===== src/rtl/rtc_bus_scheduler_pkg.sv =====
// Shared types and constants for the RTC bus scheduler: FSM states, sweep table, bus drive helper.
// Latency: n/a (package, no logic of its own).
// Backpressure: n/a.
package rtc_bus_pkg;

    localparam int NUM_REGS = 9;

    typedef enum logic [2:0] {
        S_IDLE  = 3'd0,
        S_A_SET = 3'd1,
        S_A_STB = 3'd2,
        S_A_HLD = 3'd3,
        S_D_SET = 3'd4,
        S_D_STB = 3'd5,
        S_D_HLD = 3'd6,
        S_DONE  = 3'd7
    } state_t;

    // Registers read back by the refresh sweep, in display order:
    // seg, min, hora, dia, mes, anno, tseg, tmin, thora (entry 0 in the low byte).
    localparam logic [NUM_REGS-1:0][7:0] SWEEP_ADDR = {
        8'h43, 8'h42, 8'h41, 8'h26, 8'h25, 8'h24, 8'h23, 8'h22, 8'h21
    };

    // Everything the scheduler drives onto the external bus, registered as one word.
    typedef struct packed {
        logic       cs_n;
        logic       ad_sel;
        logic       wr_n;
        logic       rd_n;
        logic       ad_oe;
        logic [7:0] ad_out;
    } bus_drv_t;

    localparam bus_drv_t BUS_IDLE = '{
        cs_n: 1'b1, ad_sel: 1'b1, wr_n: 1'b1, rd_n: 1'b1, ad_oe: 1'b0, ad_out: 8'h00
    };

    function automatic logic [7:0] sweep_addr(input logic [3:0] idx);
        return (idx < 4'(NUM_REGS)) ? SWEEP_ADDR[idx] : 8'h00;
    endfunction

    // Successor of a timed phase state; DONE follows the data hold phase.
    function automatic state_t next_phase(input state_t s);
        case (s)
            S_A_SET: return S_A_STB;
            S_A_STB: return S_A_HLD;
            S_A_HLD: return S_D_SET;
            S_D_SET: return S_D_STB;
            S_D_STB: return S_D_HLD;
            S_D_HLD: return S_DONE;
            default: return S_IDLE;
        endcase
    endfunction

    // Bus pin values to present while in state s. The address is always latched
    // by the chip with wr_n; the data phase uses wr_n or rd_n depending on direction.
    function automatic bus_drv_t bus_drive(input state_t s, input logic is_wr,
                                           input logic [7:0] addr, input logic [7:0] data);
        bus_drv_t d;
        d = BUS_IDLE;
        case (s)
            S_A_SET, S_A_STB, S_A_HLD: begin
                d.cs_n   = 1'b0;
                d.ad_sel = 1'b0;
                d.ad_oe  = 1'b1;
                d.ad_out = addr;
                d.wr_n   = (s != S_A_STB);
            end
            S_D_SET, S_D_STB, S_D_HLD: begin
                d.cs_n   = 1'b0;
                d.ad_sel = 1'b1;
                d.ad_oe  = is_wr;
                d.ad_out = is_wr ? data : 8'h00;
                if (is_wr) d.wr_n = (s != S_D_STB);
                else       d.rd_n = (s != S_D_STB);
            end
            default: ;
        endcase
        return d;
    endfunction

endpackage


===== src/rtl/rtc_bus_scheduler_if.sv =====
// User-request, read-back and external RTC bus signals of the scheduler, bundled.
// Latency: n/a (wiring only).
// Backpressure: wr_req is a level held until wr_ack; reads are unsolicited pulses.
interface rtc_bus_scheduler_if;
    logic       refresh_en;
    logic       wr_req;
    logic [7:0] wr_addr;
    logic [7:0] wr_data;
    logic       wr_ack;
    logic       rd_valid;
    logic [3:0] rd_idx;
    logic [7:0] rd_data;
    logic       busy;
    logic       cs_n;
    logic       ad_sel;
    logic       wr_n;
    logic       rd_n;
    logic       ad_oe;
    logic [7:0] ad_out;
    logic [7:0] ad_in;

    modport master (
        input  refresh_en, wr_req, wr_addr, wr_data, ad_in,
        output wr_ack, rd_valid, rd_idx, rd_data, busy,
               cs_n, ad_sel, wr_n, rd_n, ad_oe, ad_out
    );

    modport slave (
        output refresh_en, wr_req, wr_addr, wr_data, ad_in,
        input  wr_ack, rd_valid, rd_idx, rd_data, busy,
               cs_n, ad_sel, wr_n, rd_n, ad_oe, ad_out
    );
endinterface


===== src/rtl/rtc_bus_scheduler_refresh_timer.sv =====
// Free-running refresh period counter; tick marks the last count before wrap.
// Latency: tick is high for one clock every REFRESH_CYCLES clocks.
// Backpressure: none; ticks are never held, the consumer drops what it cannot take.
module rtc_refresh_timer #(
    parameter int REFRESH_CYCLES = 100000
) (
    input  logic clk,
    input  logic reset,
    output logic tick
);
    localparam int CNT_W = (REFRESH_CYCLES > 1) ? $clog2(REFRESH_CYCLES) : 1;
    localparam logic [CNT_W-1:0] CNT_LAST = CNT_W'(REFRESH_CYCLES - 1);

    logic [CNT_W-1:0] cnt;

    // Count 0..REFRESH_CYCLES-1 and wrap.
    always_ff @(posedge clk or posedge reset) begin
        if (reset)                cnt <= '0;
        else if (cnt == CNT_LAST) cnt <= '0;
        else                      cnt <= cnt + CNT_W'(1);
    end

    assign tick = (cnt == CNT_LAST);
endmodule


===== src/rtl/rtc_bus_scheduler.sv =====
// Sequences every access to the external RTC bus: user writes win over a periodic 9-register read sweep.
// Latency: 6*PHASE_CYCLES+1 clocks per transaction plus 1 idle clock; ack/valid in the final clock.
// Backpressure: wr_req is held until wr_ack; sweep ticks arriving while a sweep is pending are dropped.
module rtc_bus_scheduler
    import rtc_bus_pkg::*;
#(
    parameter int PHASE_CYCLES   = 4,
    parameter int REFRESH_CYCLES = 100000
) (
    input logic               clk,
    input logic               reset,
    rtc_bus_scheduler_if.master bus
);
    localparam int PH_W = (PHASE_CYCLES > 1) ? $clog2(PHASE_CYCLES) : 1;
    localparam logic [PH_W-1:0] PH_LAST  = PH_W'(PHASE_CYCLES - 1);
    localparam logic [3:0]      IDX_LAST = 4'(NUM_REGS - 1);

    state_t          state;
    logic [PH_W-1:0] ph_cnt;
    logic            is_wr;
    logic [7:0]      cur_addr;
    logic [7:0]      cur_data;
    bus_drv_t        drv;
    logic            wr_ack_q;
    logic            rd_valid_q;
    logic            busy_q;
    logic [3:0]      rd_idx_q;
    logic [7:0]      rd_data_q;
    logic [3:0]      sweep_idx;
    logic            sweep_pend;
    logic            tick;

    rtc_refresh_timer #(
        .REFRESH_CYCLES(REFRESH_CYCLES)
    ) u_timer (
        .clk   (clk),
        .reset (reset),
        .tick  (tick)
    );

    // Transaction FSM: arbitration in IDLE, timed phases, sweep bookkeeping and
    // bus drive all advance together so every output is a register.
    always_ff @(posedge clk or posedge reset) begin
        if (reset) begin
            state      <= S_IDLE;
            ph_cnt     <= '0;
            is_wr      <= 1'b0;
            cur_addr   <= '0;
            cur_data   <= '0;
            drv        <= BUS_IDLE;
            wr_ack_q   <= 1'b0;
            rd_valid_q <= 1'b0;
            busy_q     <= 1'b0;
            rd_idx_q   <= '0;
            rd_data_q  <= '0;
            sweep_idx  <= '0;
            sweep_pend <= 1'b0;
        end else begin
            wr_ack_q   <= 1'b0;
            rd_valid_q <= 1'b0;
            case (state)
                S_IDLE: begin
                    ph_cnt <= '0;
                    if (bus.wr_req) begin
                        is_wr    <= 1'b1;
                        cur_addr <= bus.wr_addr;
                        cur_data <= bus.wr_data;
                        state    <= S_A_SET;
                        busy_q   <= 1'b1;
                        drv      <= bus_drive(S_A_SET, 1'b1, bus.wr_addr, bus.wr_data);
                    end else if (sweep_pend && bus.refresh_en) begin
                        is_wr    <= 1'b0;
                        cur_addr <= sweep_addr(sweep_idx);
                        cur_data <= 8'h00;
                        state    <= S_A_SET;
                        busy_q   <= 1'b1;
                        drv      <= bus_drive(S_A_SET, 1'b0, sweep_addr(sweep_idx), 8'h00);
                    end else if (sweep_pend) begin
                        // Refresh disabled with a sweep outstanding: abandon it.
                        sweep_pend <= 1'b0;
                        sweep_idx  <= '0;
                    end
                end
                S_DONE: begin
                    state  <= S_IDLE;
                    busy_q <= 1'b0;
                    drv    <= BUS_IDLE;
                    if (!is_wr) begin
                        if (sweep_idx == IDX_LAST) begin
                            sweep_pend <= 1'b0;
                            sweep_idx  <= '0;
                        end else begin
                            sweep_idx <= sweep_idx + 4'd1;
                        end
                    end
                end
                default: begin
                    // Sample the chip's answer while rd_n is still low.
                    if (state == S_D_STB && !is_wr && ph_cnt == PH_LAST)
                        rd_data_q <= bus.ad_in;
                    if (ph_cnt == PH_LAST) begin
                        ph_cnt <= '0;
                        state  <= next_phase(state);
                        drv    <= bus_drive(next_phase(state), is_wr, cur_addr, cur_data);
                        if (state == S_D_HLD) begin
                            if (is_wr) begin
                                wr_ack_q <= 1'b1;
                            end else begin
                                rd_valid_q <= 1'b1;
                                rd_idx_q   <= sweep_idx;
                            end
                        end
                    end else begin
                        ph_cnt <= ph_cnt + PH_W'(1);
                    end
                end
            endcase
            // A new sweep only starts from a clean slate; ticks during a pending sweep are lost.
            if (tick && !sweep_pend) begin
                sweep_pend <= 1'b1;
                sweep_idx  <= '0;
            end
        end
    end

    assign bus.wr_ack   = wr_ack_q;
    assign bus.rd_valid = rd_valid_q;
    assign bus.rd_idx   = rd_idx_q;
    assign bus.rd_data  = rd_data_q;
    assign bus.busy     = busy_q;
    assign bus.cs_n     = drv.cs_n;
    assign bus.ad_sel   = drv.ad_sel;
    assign bus.wr_n     = drv.wr_n;
    assign bus.rd_n     = drv.rd_n;
    assign bus.ad_oe    = drv.ad_oe;
    assign bus.ad_out   = drv.ad_out;
endmodule


===== src/flat_wrapper.sv =====
// flat-port wrapper written by rule: the top's interface ports become plain ports
module rtc_bus_scheduler_flat import rtc_bus_pkg::*;
#(
    parameter int PHASE_CYCLES   = 4,
    parameter int REFRESH_CYCLES = 100000
)
  (clk, reset, bus_refresh_en, bus_wr_req, bus_wr_addr, bus_wr_data, bus_ad_in, bus_wr_ack, bus_rd_valid, bus_rd_idx, bus_rd_data, bus_busy, bus_cs_n, bus_ad_sel, bus_wr_n, bus_rd_n, bus_ad_oe, bus_ad_out);
  rtc_bus_scheduler_if bus_i ();
  input logic clk;
  input logic reset;
  input wire logic [$bits(bus_i.refresh_en)-1:0] bus_refresh_en;
  input wire logic [$bits(bus_i.wr_req)-1:0] bus_wr_req;
  input wire logic [$bits(bus_i.wr_addr)-1:0] bus_wr_addr;
  input wire logic [$bits(bus_i.wr_data)-1:0] bus_wr_data;
  input wire logic [$bits(bus_i.ad_in)-1:0] bus_ad_in;
  output wire logic [$bits(bus_i.wr_ack)-1:0] bus_wr_ack;
  output wire logic [$bits(bus_i.rd_valid)-1:0] bus_rd_valid;
  output wire logic [$bits(bus_i.rd_idx)-1:0] bus_rd_idx;
  output wire logic [$bits(bus_i.rd_data)-1:0] bus_rd_data;
  output wire logic [$bits(bus_i.busy)-1:0] bus_busy;
  output wire logic [$bits(bus_i.cs_n)-1:0] bus_cs_n;
  output wire logic [$bits(bus_i.ad_sel)-1:0] bus_ad_sel;
  output wire logic [$bits(bus_i.wr_n)-1:0] bus_wr_n;
  output wire logic [$bits(bus_i.rd_n)-1:0] bus_rd_n;
  output wire logic [$bits(bus_i.ad_oe)-1:0] bus_ad_oe;
  output wire logic [$bits(bus_i.ad_out)-1:0] bus_ad_out;
  assign bus_i.refresh_en = bus_refresh_en;
  assign bus_i.wr_req = bus_wr_req;
  assign bus_i.wr_addr = bus_wr_addr;
  assign bus_i.wr_data = bus_wr_data;
  assign bus_i.ad_in = bus_ad_in;
  assign bus_wr_ack = bus_i.wr_ack;
  assign bus_rd_valid = bus_i.rd_valid;
  assign bus_rd_idx = bus_i.rd_idx;
  assign bus_rd_data = bus_i.rd_data;
  assign bus_busy = bus_i.busy;
  assign bus_cs_n = bus_i.cs_n;
  assign bus_ad_sel = bus_i.ad_sel;
  assign bus_wr_n = bus_i.wr_n;
  assign bus_rd_n = bus_i.rd_n;
  assign bus_ad_oe = bus_i.ad_oe;
  assign bus_ad_out = bus_i.ad_out;
  rtc_bus_scheduler #(.PHASE_CYCLES(PHASE_CYCLES), .REFRESH_CYCLES(REFRESH_CYCLES)) u_core (.clk(clk), .reset(reset), .bus(bus_i));
endmodule

===== config.mk =====
export PLATFORM = ihp-sg13g2
export DESIGN_NAME = rtc_bus_scheduler_flat
export DESIGN_NICKNAME = d
export VERILOG_FILES = /design/src/rtl/rtc_bus_scheduler_pkg.sv /design/src/rtl/rtc_bus_scheduler_if.sv /design/src/rtl/rtc_bus_scheduler_refresh_timer.sv /design/src/rtl/rtc_bus_scheduler.sv /design/src/flat_wrapper.sv
export SDC_FILE = /design/constraint.sdc
export NUM_CORES = 1
export LEC_CHECK = 0
export BUFFER_PORTS_ARGS = -buffer_cell sg13g2_buf_2
export CELL_PAD_IN_SITES_DETAIL_PLACEMENT = 0
export CELL_PAD_IN_SITES_GLOBAL_PLACEMENT = 1
export CORE_MARGIN = 20
export CORE_UTILIZATION = 49
export CTS_CLUSTER_DIAMETER = 150
export DETAILED_ROUTE_END_ITERATION = 16
export PLACE_DENSITY_LB_ADDON = 0.1
export SLEW_MARGIN = 20
export SYNTH_ARGS = -nofsm -noshare
export SYNTH_HDL_FRONTEND = slang
export SYNTH_SLANG_ARGS = --single-unit
export TNS_END_PERCENT = 30

===== constraint.sdc =====
create_clock -name clk -period 3.1 [get_ports clk]
set_input_delay 0.155 -clock clk [delete_from_list [all_inputs] [get_ports clk]]
set_output_delay 0.155 -clock clk [all_outputs]
set_load 0.01 [all_outputs]

==> results of run 1 <==
[cell type report]
cell class / instances / area, sq um
fill: 641 / 4946
sequential: 72 / 3527
clock inverter: 8 / 43.55
timing repair buffer: 92 / 867.3
clock buffer: 17 / 391.9
inverter: 29 / 157.9
multi-input combinational: 227 / 2431
[cell families (layout without fill, tap and decap cells)]
kind of cell	after synthesis	in the layout	synth area share
DFF	72	72	0.5635
and+or+nand+nor	114	114	0.1687
muxes	19	19	0.05508
buffers and inverters	45	146	0.04812
xor gates and xnor gates	16	16	0.03711
AOI/OAI and AO/OA	78	78	0.1274
[metrics by stage]
stage,utilization,std cells,setup slack [ns],hold slack (ns)
final,0.6000,445,1.591,0.01502
after CTS,0.5934,440,1.619,0.0001205
after global routing,0.6000,445,1.476,0.003584
after detailed placement,0.5503,409,1.625,0.2798
after global placement,0.5503,409,1.682,0.2695
after floorplan,-,344,1.483,0.2590
[power breakdown]
part | switching (W) | internal, W | total (W)
Sequential | 0.000110 | 0.00163 | 0.00174
Clock | 0.000252 | 0.000397 | 0.000649
Combinational | 0.000423 | 0.000326 | 0.000749
Total | 0.000786 | 0.00235 | 0.00314
[synthesized netlist by cell type, drive strengths merged, types with 7 or more instances]
cell | count | area (sq um)
xnor2 | 7 | 101.6
nand2 | 21 | 152.4
o21ai | 26 | 235.9
inv | 29 | 157.9
mux2 | 19 | 344.7
a21o | 8 | 101.6
nor2 | 24 | 177.8
nor3 | 10 | 112.5
xor2 | 9 | 130.6
nand2b | 11 | 99.79
nand3 | 13 | 117.9
a21oi | 21 | 196.0
a22oi | 19 | 206.1
dfrbpq | 72 | 3527
nor2b | 9 | 85.28
buf | 16 | 143.3
[routing by layer]
layer	routed length (microns)	global-route usage	share of wire	vias up
Metal2	5615	0.1616	0.50	1257
Metal5	0	0	0	-
Metal1	-	-	-	1446
Metal4	240	0.0009747	0.022	0
Metal3	5305	0.1095	0.48	28
[flip-flops by register name, indices dropped and copies added, names as in the netlist, 2 cells and up]
name,flops
u_core.cur_addr,8
u_core.bus.ad_out,8
u_core.bus.rd_idx,4
u_core.ph_cnt,2
u_core.cur_data,8
u_core.bus.rd_data,8
u_core.sweep_idx,4
u_core.u_timer.cnt,17
u_core.state,3
[repair_timing]
action                                 in CTS  in global routing
setup buffers                               0                  0
endpoints found under the hold margin       6                  5
hold buffers                                6                  5
[placed cells by master, fill, tap and decap left out, types with 13 or more instances in the layout]
cell type	synthesis	routed
a21oi_1	20	20
a22oi_1	19	19
buf_1	9	26
buf_2	6	55
buf_8	1	16
dfrbpq_1	72	72
inv_1	29	37
mux2_1	19	19
nand2_1	21	21
nand3_1	13	13
nor2_1	23	23
o21ai_1	26	26
[worst max-delay path: cells and delay by family (launching register included)]
kind                   cells  cell delay (ns)
and+or+nand+nor            3             0.35
buffers and inverters      4             0.68
DFF                        1             0.23
AOI/OAI and AO/OA          2             0.15
[worst max-delay path by stage]
stage                     slack (ns)                               end                        start
after global routing            1.48  u_core.bus.ad_out[7]$_DFFE_PP0P_  u_core.state[1]$_DFFE_PP0P_
after CTS                       1.62  u_core.bus.ad_out[7]$_DFFE_PP0P_  u_core.state[1]$_DFFE_PP0P_
after floorplan                 1.48      u_core.bus.ad_oe$_DFFE_PP0P_                        reset
after global placement          1.68  u_core.bus.ad_out[7]$_DFFE_PP0P_  u_core.state[1]$_DFFE_PP0P_
after detailed placement        1.62  u_core.bus.ad_out[7]$_DFFE_PP0P_  u_core.state[1]$_DFFE_PP0P_
final                           1.59  u_core.bus.ad_out[7]$_DFFE_PP0P_  u_core.state[1]$_DFFE_PP0P_
==> run metrics, run 1 <==
run status complete, but fails checks; failing checks fanout limit; P per Cell Area about 420 mW/mm^2; Final ANT Viol Nets 0; Synth Register Bits a little over 70; Final Cell Area 0.007419 sq mm; DIE HEIGHT between 150 and 200 microns; Reg-to-Reg End u_core.bus.ad_out[7]$_DFFE_PP0P_; Tcrit/Tclk final 0.4868; Achievable Freq 662.7 MHz; Overflow after GRT 0; Clk pin slew, worst setup/hold paths ~0.030 ns; worst reg2reg startpoint u_core.state[1]$_DFFE_PP0P_; RSZ-0062 raised after global routing no; CP Cell Sequence buf_1 -> buf_1 -> nand2_1 -> nand2_1 -> a21oi_2 -> buf_1 -> buf_1 -> nor4_1 -> a21oi_1; hold crit path type in2reg; CP Data Arrival Time about 1.7 ns; vias per inst approximately 6.1; Nets ~470; WL final 11.16 mm; vias in the first global route between 2,000 and 3,000; total number of vias about 2,700; share of post-route cells with drive strength above 1 0.1798; diode count 0; Worst R2R Setup Slack around 1.6 ns; fin. max-slew vios 0; Num CTS Buffers 17; cell depth of the worst flop-to-flop path 9; synthesized area about 0.0063 sq mm; Crit Path Class reg2reg; htree depth 4; die area 0.02342 sq mm; Worst Tran Pin Value roughly 0.42 ns; Site Rows 29; Yosys Warn Count 1; largest net degree at the start of global routing 17; crit-path most repeated cell buf_1; Final Critical Period approximately 1.5 ns; # port buffers between 50 and 60; GRT Resource Usage Total 0.06646; Die X-Extent between 150 and 200 microns; initial core utilization 0.5062; Final Power ~0.0031 W; synth unique cells 32; Sink Count just over 70; Slew headroom 0.8319; Crit path largest cell delay around 0.23 ns; HP Start bus_wr_data[7]; Leakage around 350 nW; Synth Area per Inst around 18 sq um; register area share after synthesis 0.5635; Clk Latency, worst-skew pair roughly 0.34 ns; post_cts resized 0; VDD IR max around 7600 uV; crit path launch type register; Fin Clk Skew between 0.0015 and 0.002 ns; TritonCTS clock tree built; DRT Pass-1 Iters 4; Slowest-stage cell, CP dfrbpq_1; hold depth 3; Final Hold Fails 0; drt wl/cell 25.08 microns; dpl hpwl about 8.4 mm; IO Pins 56; DRC viols 0; first-pass GRT wire length about 17 mm; Post-DP Area between 0.006 and 0.007 sq mm; clock root buffer buf_4; Core Region 0.01237 sq mm; Worst Hold End u_core.cur_data[7]$_DFFE_PP0P_; CP Data Required Time 3.32 ns; Area Growth Syn to Fin 18.52%; Synth Flop Type dfrbpq_1; clk buf depth 2; Tapcells 0; synthesized instance count ~340; worst-path fanout max 8; GPL Wtd Cong ~0.52; Synthesized Nets between 300 and 400; CP Capture Type register; setup violators final 0; Max Cap Viol 0; max-fanout violation count 1; DR iter-0 viols around 160; Setup TNS 0 ns; initial antenna violation count 0
No activity file was read; power rests on OpenSTA's default activity.
==> run 2, diff against run 1 <==
--- a/config.mk
+++ b/config.mk
@@ -5,11 +5,12 @@
 export SDC_FILE = /design/constraint.sdc
 export NUM_CORES = 1
 export LEC_CHECK = 0
+export ABC_AREA = 1
 export BUFFER_PORTS_ARGS = -buffer_cell sg13g2_buf_2
 export CELL_PAD_IN_SITES_DETAIL_PLACEMENT = 0
 export CELL_PAD_IN_SITES_GLOBAL_PLACEMENT = 1
 export CORE_MARGIN = 20
-export CORE_UTILIZATION = 49
+export CORE_UTILIZATION = 45
 export CTS_CLUSTER_DIAMETER = 150
 export DETAILED_ROUTE_END_ITERATION = 16
 export PLACE_DENSITY_LB_ADDON = 0.1
==> constraint.sdc (replaced) <==
create_clock -name clk -period 1.5 [get_ports clk]
set_input_delay 0.075 -clock clk [delete_from_list [all_inputs] [get_ports clk]]
set_output_delay 0.075 -clock clk [all_outputs]
set_load 0.01 [all_outputs]
==> run metrics, run 2 <==
run status complete, but fails checks; failing checks fanout limit; cell depth of the worst flop-to-flop path 9 (unchanged); Synth Flop Type dfrbpq_1; synthesized area 0.005911 sq mm (-5.6%); Final ANT Viol Nets 0 (unchanged); total number of vias 2,655 (-2.8%); DR iter-0 viols 96 (-39%); Non-Filler Instances 471 (+5.8%); CP endpoint u_core.u_timer.cnt[15]$_DFF_PP0_; Clk pin slew, worst setup/hold paths 0.03 ns (about the same); top-count cell post-synth dfrbpq_1; setup violators final 0 (unchanged); GPL Wtd Cong 0.5261 (+0.90%); Area Growth Syn to Fin 25.48%; DRT Pass-1 Iters 4 (unchanged); crit path launch type register; DIE HEIGHT 154.6 microns (+1.0%); clk buf depth 2 (unchanged); CP Cell Sequence nand2_2 -> nor3_2 -> nand4_1 -> nor3_2 -> nand4_1 -> nor3_2 -> buf_1 -> a21oi_1 -> nor2_1; worst reg2reg startpoint u_core.u_timer.cnt[1]$_DFF_PP0_; largest net degree at the start of global routing 17 (unchanged); Tcrit/Tclk final 0.9429 (+0.4561); die area 0.02391 sq mm (+2.1%); CP Capture Type register; vias in the first global route 2,802 (-0.71%); VDD IR max 21,450 uV (+180%); Worst Tran Pin Value 0.3656 ns (-0.05603 ns); P per Cell Area 902.4 mW/mm^2 (+110%); Synth Area per Inst 17.34 sq um (-4.7%); Achievable Freq 707.1 MHz (+6.7%); RSZ-0062 raised after global routing yes; diode count 0 (unchanged); dominant cell type by area after synthesis dfrbpq_1; fin. max-slew vios 0 (unchanged); Yosys Warn Count 1 (unchanged); Leakage 364.1 nW (+3.0%); GRT Resource Usage Total 0.06327 (-0.003192); IO Pins 56 (unchanged); synthesized instance count 341 (-0.87%); crit-path most repeated cell nor3_2; Nets 493 (+5.6%); CP Depth 9 (unchanged); Sink Count 72 (unchanged); Num CTS Buffers 17 (unchanged); htree depth 4 (unchanged); Overflow after GRT 0 (unchanged); Fillers 673 (+5.0%); Slowest-stage cell, CP nand4_1; crit path from u_core.u_timer.cnt[1]$_DFF_PP0_; Max Cap Viol 0 (unchanged); TritonCTS clock tree built; Tapcells 0 (unchanged); most frequent cells after synthesis dfrbpq_1, inv_1, nand2_1; drt wl/cell 22.08 microns (-12%); first-pass GRT wire length 16.86 mm (-3.5%); Top reg by flops u_core.u_timer.cnt; WL final 10.40 mm (-6.8%); dpl hpwl 7.746 mm (-8.1%); synth unique cells 25 (-22%); hold crit path type in2reg; max-fanout violation count 1 (unchanged); Synthesized Nets 369 (-0.81%); Synth Register Bits 72 (unchanged); Post-DP Area 0.006581 sq mm (-3.3%); Core Region 0.01252 sq mm (+1.3%); Setup TNS 0 ns (unchanged); top post-synthesis cells by area dfrbpq_1, inv_1, nand2_1; clock root buffer buf_4; share of the synthesized area in the top cell type 0.5967 (+0.03317); Crit path max-delay family simple AND/OR/NAND/NOR gates; share of post-route cells with drive strength above 1 0.1911 (+0.01131); initial antenna violation count 0 (unchanged); CP Data Required Time 1.71 ns (-1.61 ns); Crit path largest cell delay 0.20 ns (-0.03 ns); HP Start bus_wr_addr[2]; commonest non-fill, non-tap cells in the layout dfrbpq_1, inv_1, buf_2; Fin Clk Skew 0.01001 ns (+0.008100 ns); Reg-to-Reg End u_core.u_timer.cnt[15]$_DFF_PP0_; worst path bufs/invs 1 (-3); vias per inst 5.637 (-8.1%); register area share after synthesis 0.5967 (+0.03317); DRC viols 0 (unchanged); Final Critical Period 1.414 ns (-0.09480 ns); Slew headroom 0.8542 (+0.02235); initial core utilization 0.4720 (-0.03420); dpl cells 419 (+2.4%); # port buffers 55 (unchanged); Site Rows 29 (unchanged); Final Cell Area 0.007417 sq mm (about the same); Crit Path Class reg2reg; Clk Latency, worst-skew pair 0.34 ns (about the same); Final Hold Fails 0 (unchanged); Worst R2R Setup Slack 0.09 ns (-1.51 ns); worst-path fanout max 3 (-5); most common cell after layout, fill and taps aside dfrbpq_1; Final Power 0.006694 W (+110%); Die X-Extent 154.6 microns (+1.0%); CP Data Arrival Time 1.63 ns (-0.10 ns); max reg flops 17 (unchanged); Finished Core Util 0.5923 (-0.007708)
run 2: cell types whose count changed after synthesis, sizes merged, moves of 5 or more:
cell    before  now
a22oi       19    6
and4         5    0
buf         16    7
inv         29   56
nand2       21   41
nand2b      11    1
nor2        24   36
nor2b        9    3
xor2         9    3
run 2: metal layers:
layer   GRT usage  wire length [microns]
Metal5          0                      0
Metal2     0.1518                   5271
Metal4          0                    120
Metal3     0.1065                   5008
run 2: cell families (layout without fill, tap and decap cells):
group                     Yosys count  count (layout)  share of synthesized area
AOI/OAI and AO/OA                  63              63                     0.1074
buffers and inverters              63             193                    0.06047
DFF                                72              72                     0.5967
and+or+nand+nor                   120             120                     0.1697
muxes                              15              15                    0.04604
xor gates and xnor gates            8               8                    0.01964
run 2: power by group:
group	total (W)	switching [W]	internal [W]
registers	0.00370	0.000206	0.00350
logic	0.00165	0.000917	0.000731
clock network	0.00134	0.000523	0.000819
run 2: worst reg2reg max path, stage by stage (launching register included):
cell and delay, ns:
dfrbpq_2 0.19, nand2_2 0.06, nor3_2 0.11, nand4_1 0.20, nor3_2 0.14, nand4_1 0.17
nor3_2 0.16, buf_1 0.12, a21oi_1 0.07, nor2_1 0.07
run 2: metrics by stage:
stage	setup WS, ns	hold WS, ns
after CTS	0.02827	0.03181
after global placement	0.04865	0.2432
after global routing	-0.04589	0.03394
after detailed placement	0.04955	0.2446
final	0.08571	0.05111
after floorplan	0.06606	0.1744
run 2: repair_timing:
item | in CTS | in global routing
setup buffers | 0 | 7
setup endpoints to repair | 0 | 35
gates resized for setup | 0 | 9
endpoints found under the hold margin | 23 | 0
hold buffers | 20 | 0
run 2: layout make-up:
type / instances / area, sq um / share of cell area
multi-input cells: 206 / 2038 / 0.2747
clock inverters: 8 / 43.55 / 0.005871
repair buffers: 112 / 1103 / 0.1487
inverters: 56 / 308.4 / 0.04159
clock buffers: 17 / 391.9 / 0.05284
flip-flops and latches: 72 / 3533 / 0.4763
run 2: worst min-delay path by stage:
stage                     slack, ns                        endpoint  cells after the start
after global routing           0.03  u_core.cur_addr[5]$_DFFE_PP0P_                      3
after floorplan                0.17  u_core.cur_addr[3]$_DFFE_PP0P_                      2
final                          0.05  u_core.cur_addr[2]$_DFFE_PP0P_                      3
after global placement         0.24  u_core.cur_data[0]$_DFFE_PP0P_                      3
after detailed placement       0.24  u_core.cur_data[1]$_DFFE_PP0P_                      3
after CTS                      0.03  u_core.cur_addr[5]$_DFFE_PP0P_                      3
==> run 3, diff against run 2 <==
--- a/config.mk
+++ b/config.mk
@@ -7,13 +7,11 @@
 export LEC_CHECK = 0
 export ABC_AREA = 1
 export BUFFER_PORTS_ARGS = -buffer_cell sg13g2_buf_2
-export CELL_PAD_IN_SITES_DETAIL_PLACEMENT = 0
-export CELL_PAD_IN_SITES_GLOBAL_PLACEMENT = 1
 export CORE_MARGIN = 20
-export CORE_UTILIZATION = 45
+export CORE_UTILIZATION = 55
 export CTS_CLUSTER_DIAMETER = 150
 export DETAILED_ROUTE_END_ITERATION = 16
-export PLACE_DENSITY_LB_ADDON = 0.1
+export PLACE_DENSITY_LB_ADDON = 0.25
 export SLEW_MARGIN = 20
 export SYNTH_ARGS = -nofsm -noshare
 export SYNTH_HDL_FRONTEND = slang
==> run metrics, run 3 (same netlist as run 2, synthesis figures left out) <==
run status complete, but fails checks; failing checks fanout limit; VDD IR max 10,060 uV (-53%); vias in the first global route 2,725 (-2.7%); htree depth 4 (unchanged); Top reg by flops u_core.u_timer.cnt; worst hold margin 0.03254 ns (-0.01857 ns); initial core utilization 0.5828 (+0.1108); Post-DP Area 0.006565 sq mm (-0.25%); Final Cell Area 0.007584 sq mm (+2.3%); first-pass GRT wire length 16.85 mm (about the same); Num CTS Buffers 17 (unchanged); Clk Latency, worst-skew pair 0.34 ns (about the same); FF+latch area 0.003533 sq mm (unchanged); P per Cell Area 883.2 mW/mm^2 (-2.1%); initial antenna violation count 0 (unchanged); Setup TNS 0 ns (unchanged); diode count 0 (unchanged); die area 0.02064 sq mm (-14%); setup ws final 0.04202 ns (-0.04369 ns); largest net degree at the start of global routing 17 (unchanged); CP Data Arrival Time 1.66 ns (+0.03 ns); DRC viols 0 (unchanged); GPL Wtd Cong 0.5108 (-2.9%); Sink Count 72 (unchanged); dpl hpwl 7.864 mm (+1.5%); Achievable Freq 685.9 MHz (-3.0%); TritonCTS clock tree built; clk buf depth 2 (unchanged); clock root buffer buf_4; GRT Resource Usage Total 0.07359 (+0.01032); DIE HEIGHT 143.7 microns (-7.1%); Overflow after GRT 0 (unchanged); WL final 11.29 mm (+8.6%); CP Capture Type register; Worst Tran Pin Value 0.3512 ns (-0.01437 ns); most common cell after layout, fill and taps aside dfrbpq_1; commonest non-fill, non-tap cells in the layout dfrbpq_1, inv_1, buf_2; WL Metal2 6.068 mm (+15%); Clk pin slew, worst setup/hold paths 0.03 ns (about the same); Site Rows 26 (-10%); Fillers 443 (-34%); RSZ-0062 raised after global routing yes; crit path launch type register; Fin Clk Skew 0.01435 ns (+0.004344 ns); # port buffers 55 (unchanged); DR iter-0 viols 199 (+110%); Final Hold Fails 0 (unchanged); Final ANT Viol Nets 0 (unchanged); Tapcells 0 (unchanged); hold crit path type in2reg; Nets 514 (+4.3%); vias per inst 5.752 (+2.0%); Multi-input gate area 0.002052 sq mm (+0.71%); Crit Path Class reg2reg; drt wl/cell 22.96 microns (+4.0%); IO Pins 56 (unchanged); Metal4 wire len 366 microns (+200%); Leakage 211.2 nW (-42%); total number of vias 2,830 (+6.6%); routed wl Metal3 4.859 mm (-3.0%); DRT Pass-1 Iters 4 (unchanged); Max Cap Viol 0 (unchanged); Final Critical Period 1.458 ns (+0.04369 ns); CP Data Required Time 1.70 ns (about the same); Slew headroom 0.8599 (+0.005731); max-fanout violation count 1 (unchanged); Area Growth Syn to Fin 28.30%; fin. max-slew vios 0 (unchanged); worst-path fanout max 2 (-1); Die X-Extent 143.7 microns (-7.1%); Tcrit/Tclk final 0.9720 (+0.02913); max reg flops 17 (unchanged); worst slack, placed -0.01798 ns (-0.06753 ns); setup violators final 0 (unchanged); share of post-route cells with drive strength above 1 0.1890 (-0.002058); Core Region 0.01014 sq mm (-19%)
-- run 3: stage by stage --
stage	power, W	util	std cells
global placement	0.005254	0.6472	417
CTS	0.006694	0.7258	466
global route	0.007027	0.7478	492
finish	0.006699	0.7478	492
floorplan	0.004695	-	341
detailed placement	0.005312	0.6472	417
-- run 3: layout make-up --
| type | instances | area share |
|---|---|---|
| flip-flops and latches | 72 | 0.4658 |
| multi-input cells | 206 | 0.2706 |
| repair buffers | 133 | 0.1653 |
| clock buffers | 17 | 0.05167 |
| inverters | 56 | 0.04091 |
| clock inverters | 8 | 0.005742 |
-- run 3: path summary, 6_finish.rpt --
path                                                    endpoint  depth (start not counted)  slack, ns                            start
min in group asynchronous       u_core.u_timer.cnt[13]$_DFF_PP0_                          3       0.37                            reset
worst min-delay path            u_core.bus.ad_out[1]$_DFFE_PP0P_                          5       0.03                   bus_wr_addr[1]
worst min register to register     u_core.bus.ad_sel$_DFFE_PP1P_                          2       0.29    u_core.bus.ad_sel$_DFFE_PP1P_
worst max register to register   u_core.u_timer.cnt[1]$_DFF_PP0_                         17       0.04  u_core.u_timer.cnt[1]$_DFF_PP0_
worst max-delay path             u_core.u_timer.cnt[1]$_DFF_PP0_                         17       0.04  u_core.u_timer.cnt[1]$_DFF_PP0_
max in group asynchronous         u_core.cur_data[2]$_DFFE_PP0P_                          5       0.56                            reset
-- run 3: worst max-delay path, cell delays in order, from the launching register on --
cell and delay, ns:
dfrbpq_2 0.20, buf_1 0.07, buf_1 0.07, buf_1 0.07
buf_1 0.07, buf_1 0.07, buf_1 0.06, buf_1 0.06
buf_1 0.06, buf_1 0.06, buf_1 0.06, buf_1 0.06
buf_1 0.06, buf_1 0.06, buf_1 0.06, buf_1 0.06
buf_1 0.07, xor2_1 0.11
-- run 3: report_power, final --
part	internal, W	total, W	switching [W]
registers	0.00350	0.00373	0.000229
clock network	0.000819	0.00134	0.000525
logic	0.000706	0.00163	0.000921
-- run 3: repair_timing --
action	CTS	global route
gates resized for setup	2	10
pin swaps	5	9
hold endpoints to repair	24	0
endpoints found under the setup margin	2	22
setup buffers	4	26
hold buffers	20	0
gates cloned	0	0
-- run 3: routing by layer --
layer / GRT usage / up-vias / part of all wire
Metal1: - / 1487 / -
Metal2: 0.1886 / 1264 / 0.54
Metal3: 0.1141 / 79 / 0.43
Metal4: 0.0002289 / 0 / 0.032
Metal5: 0 / - / 0
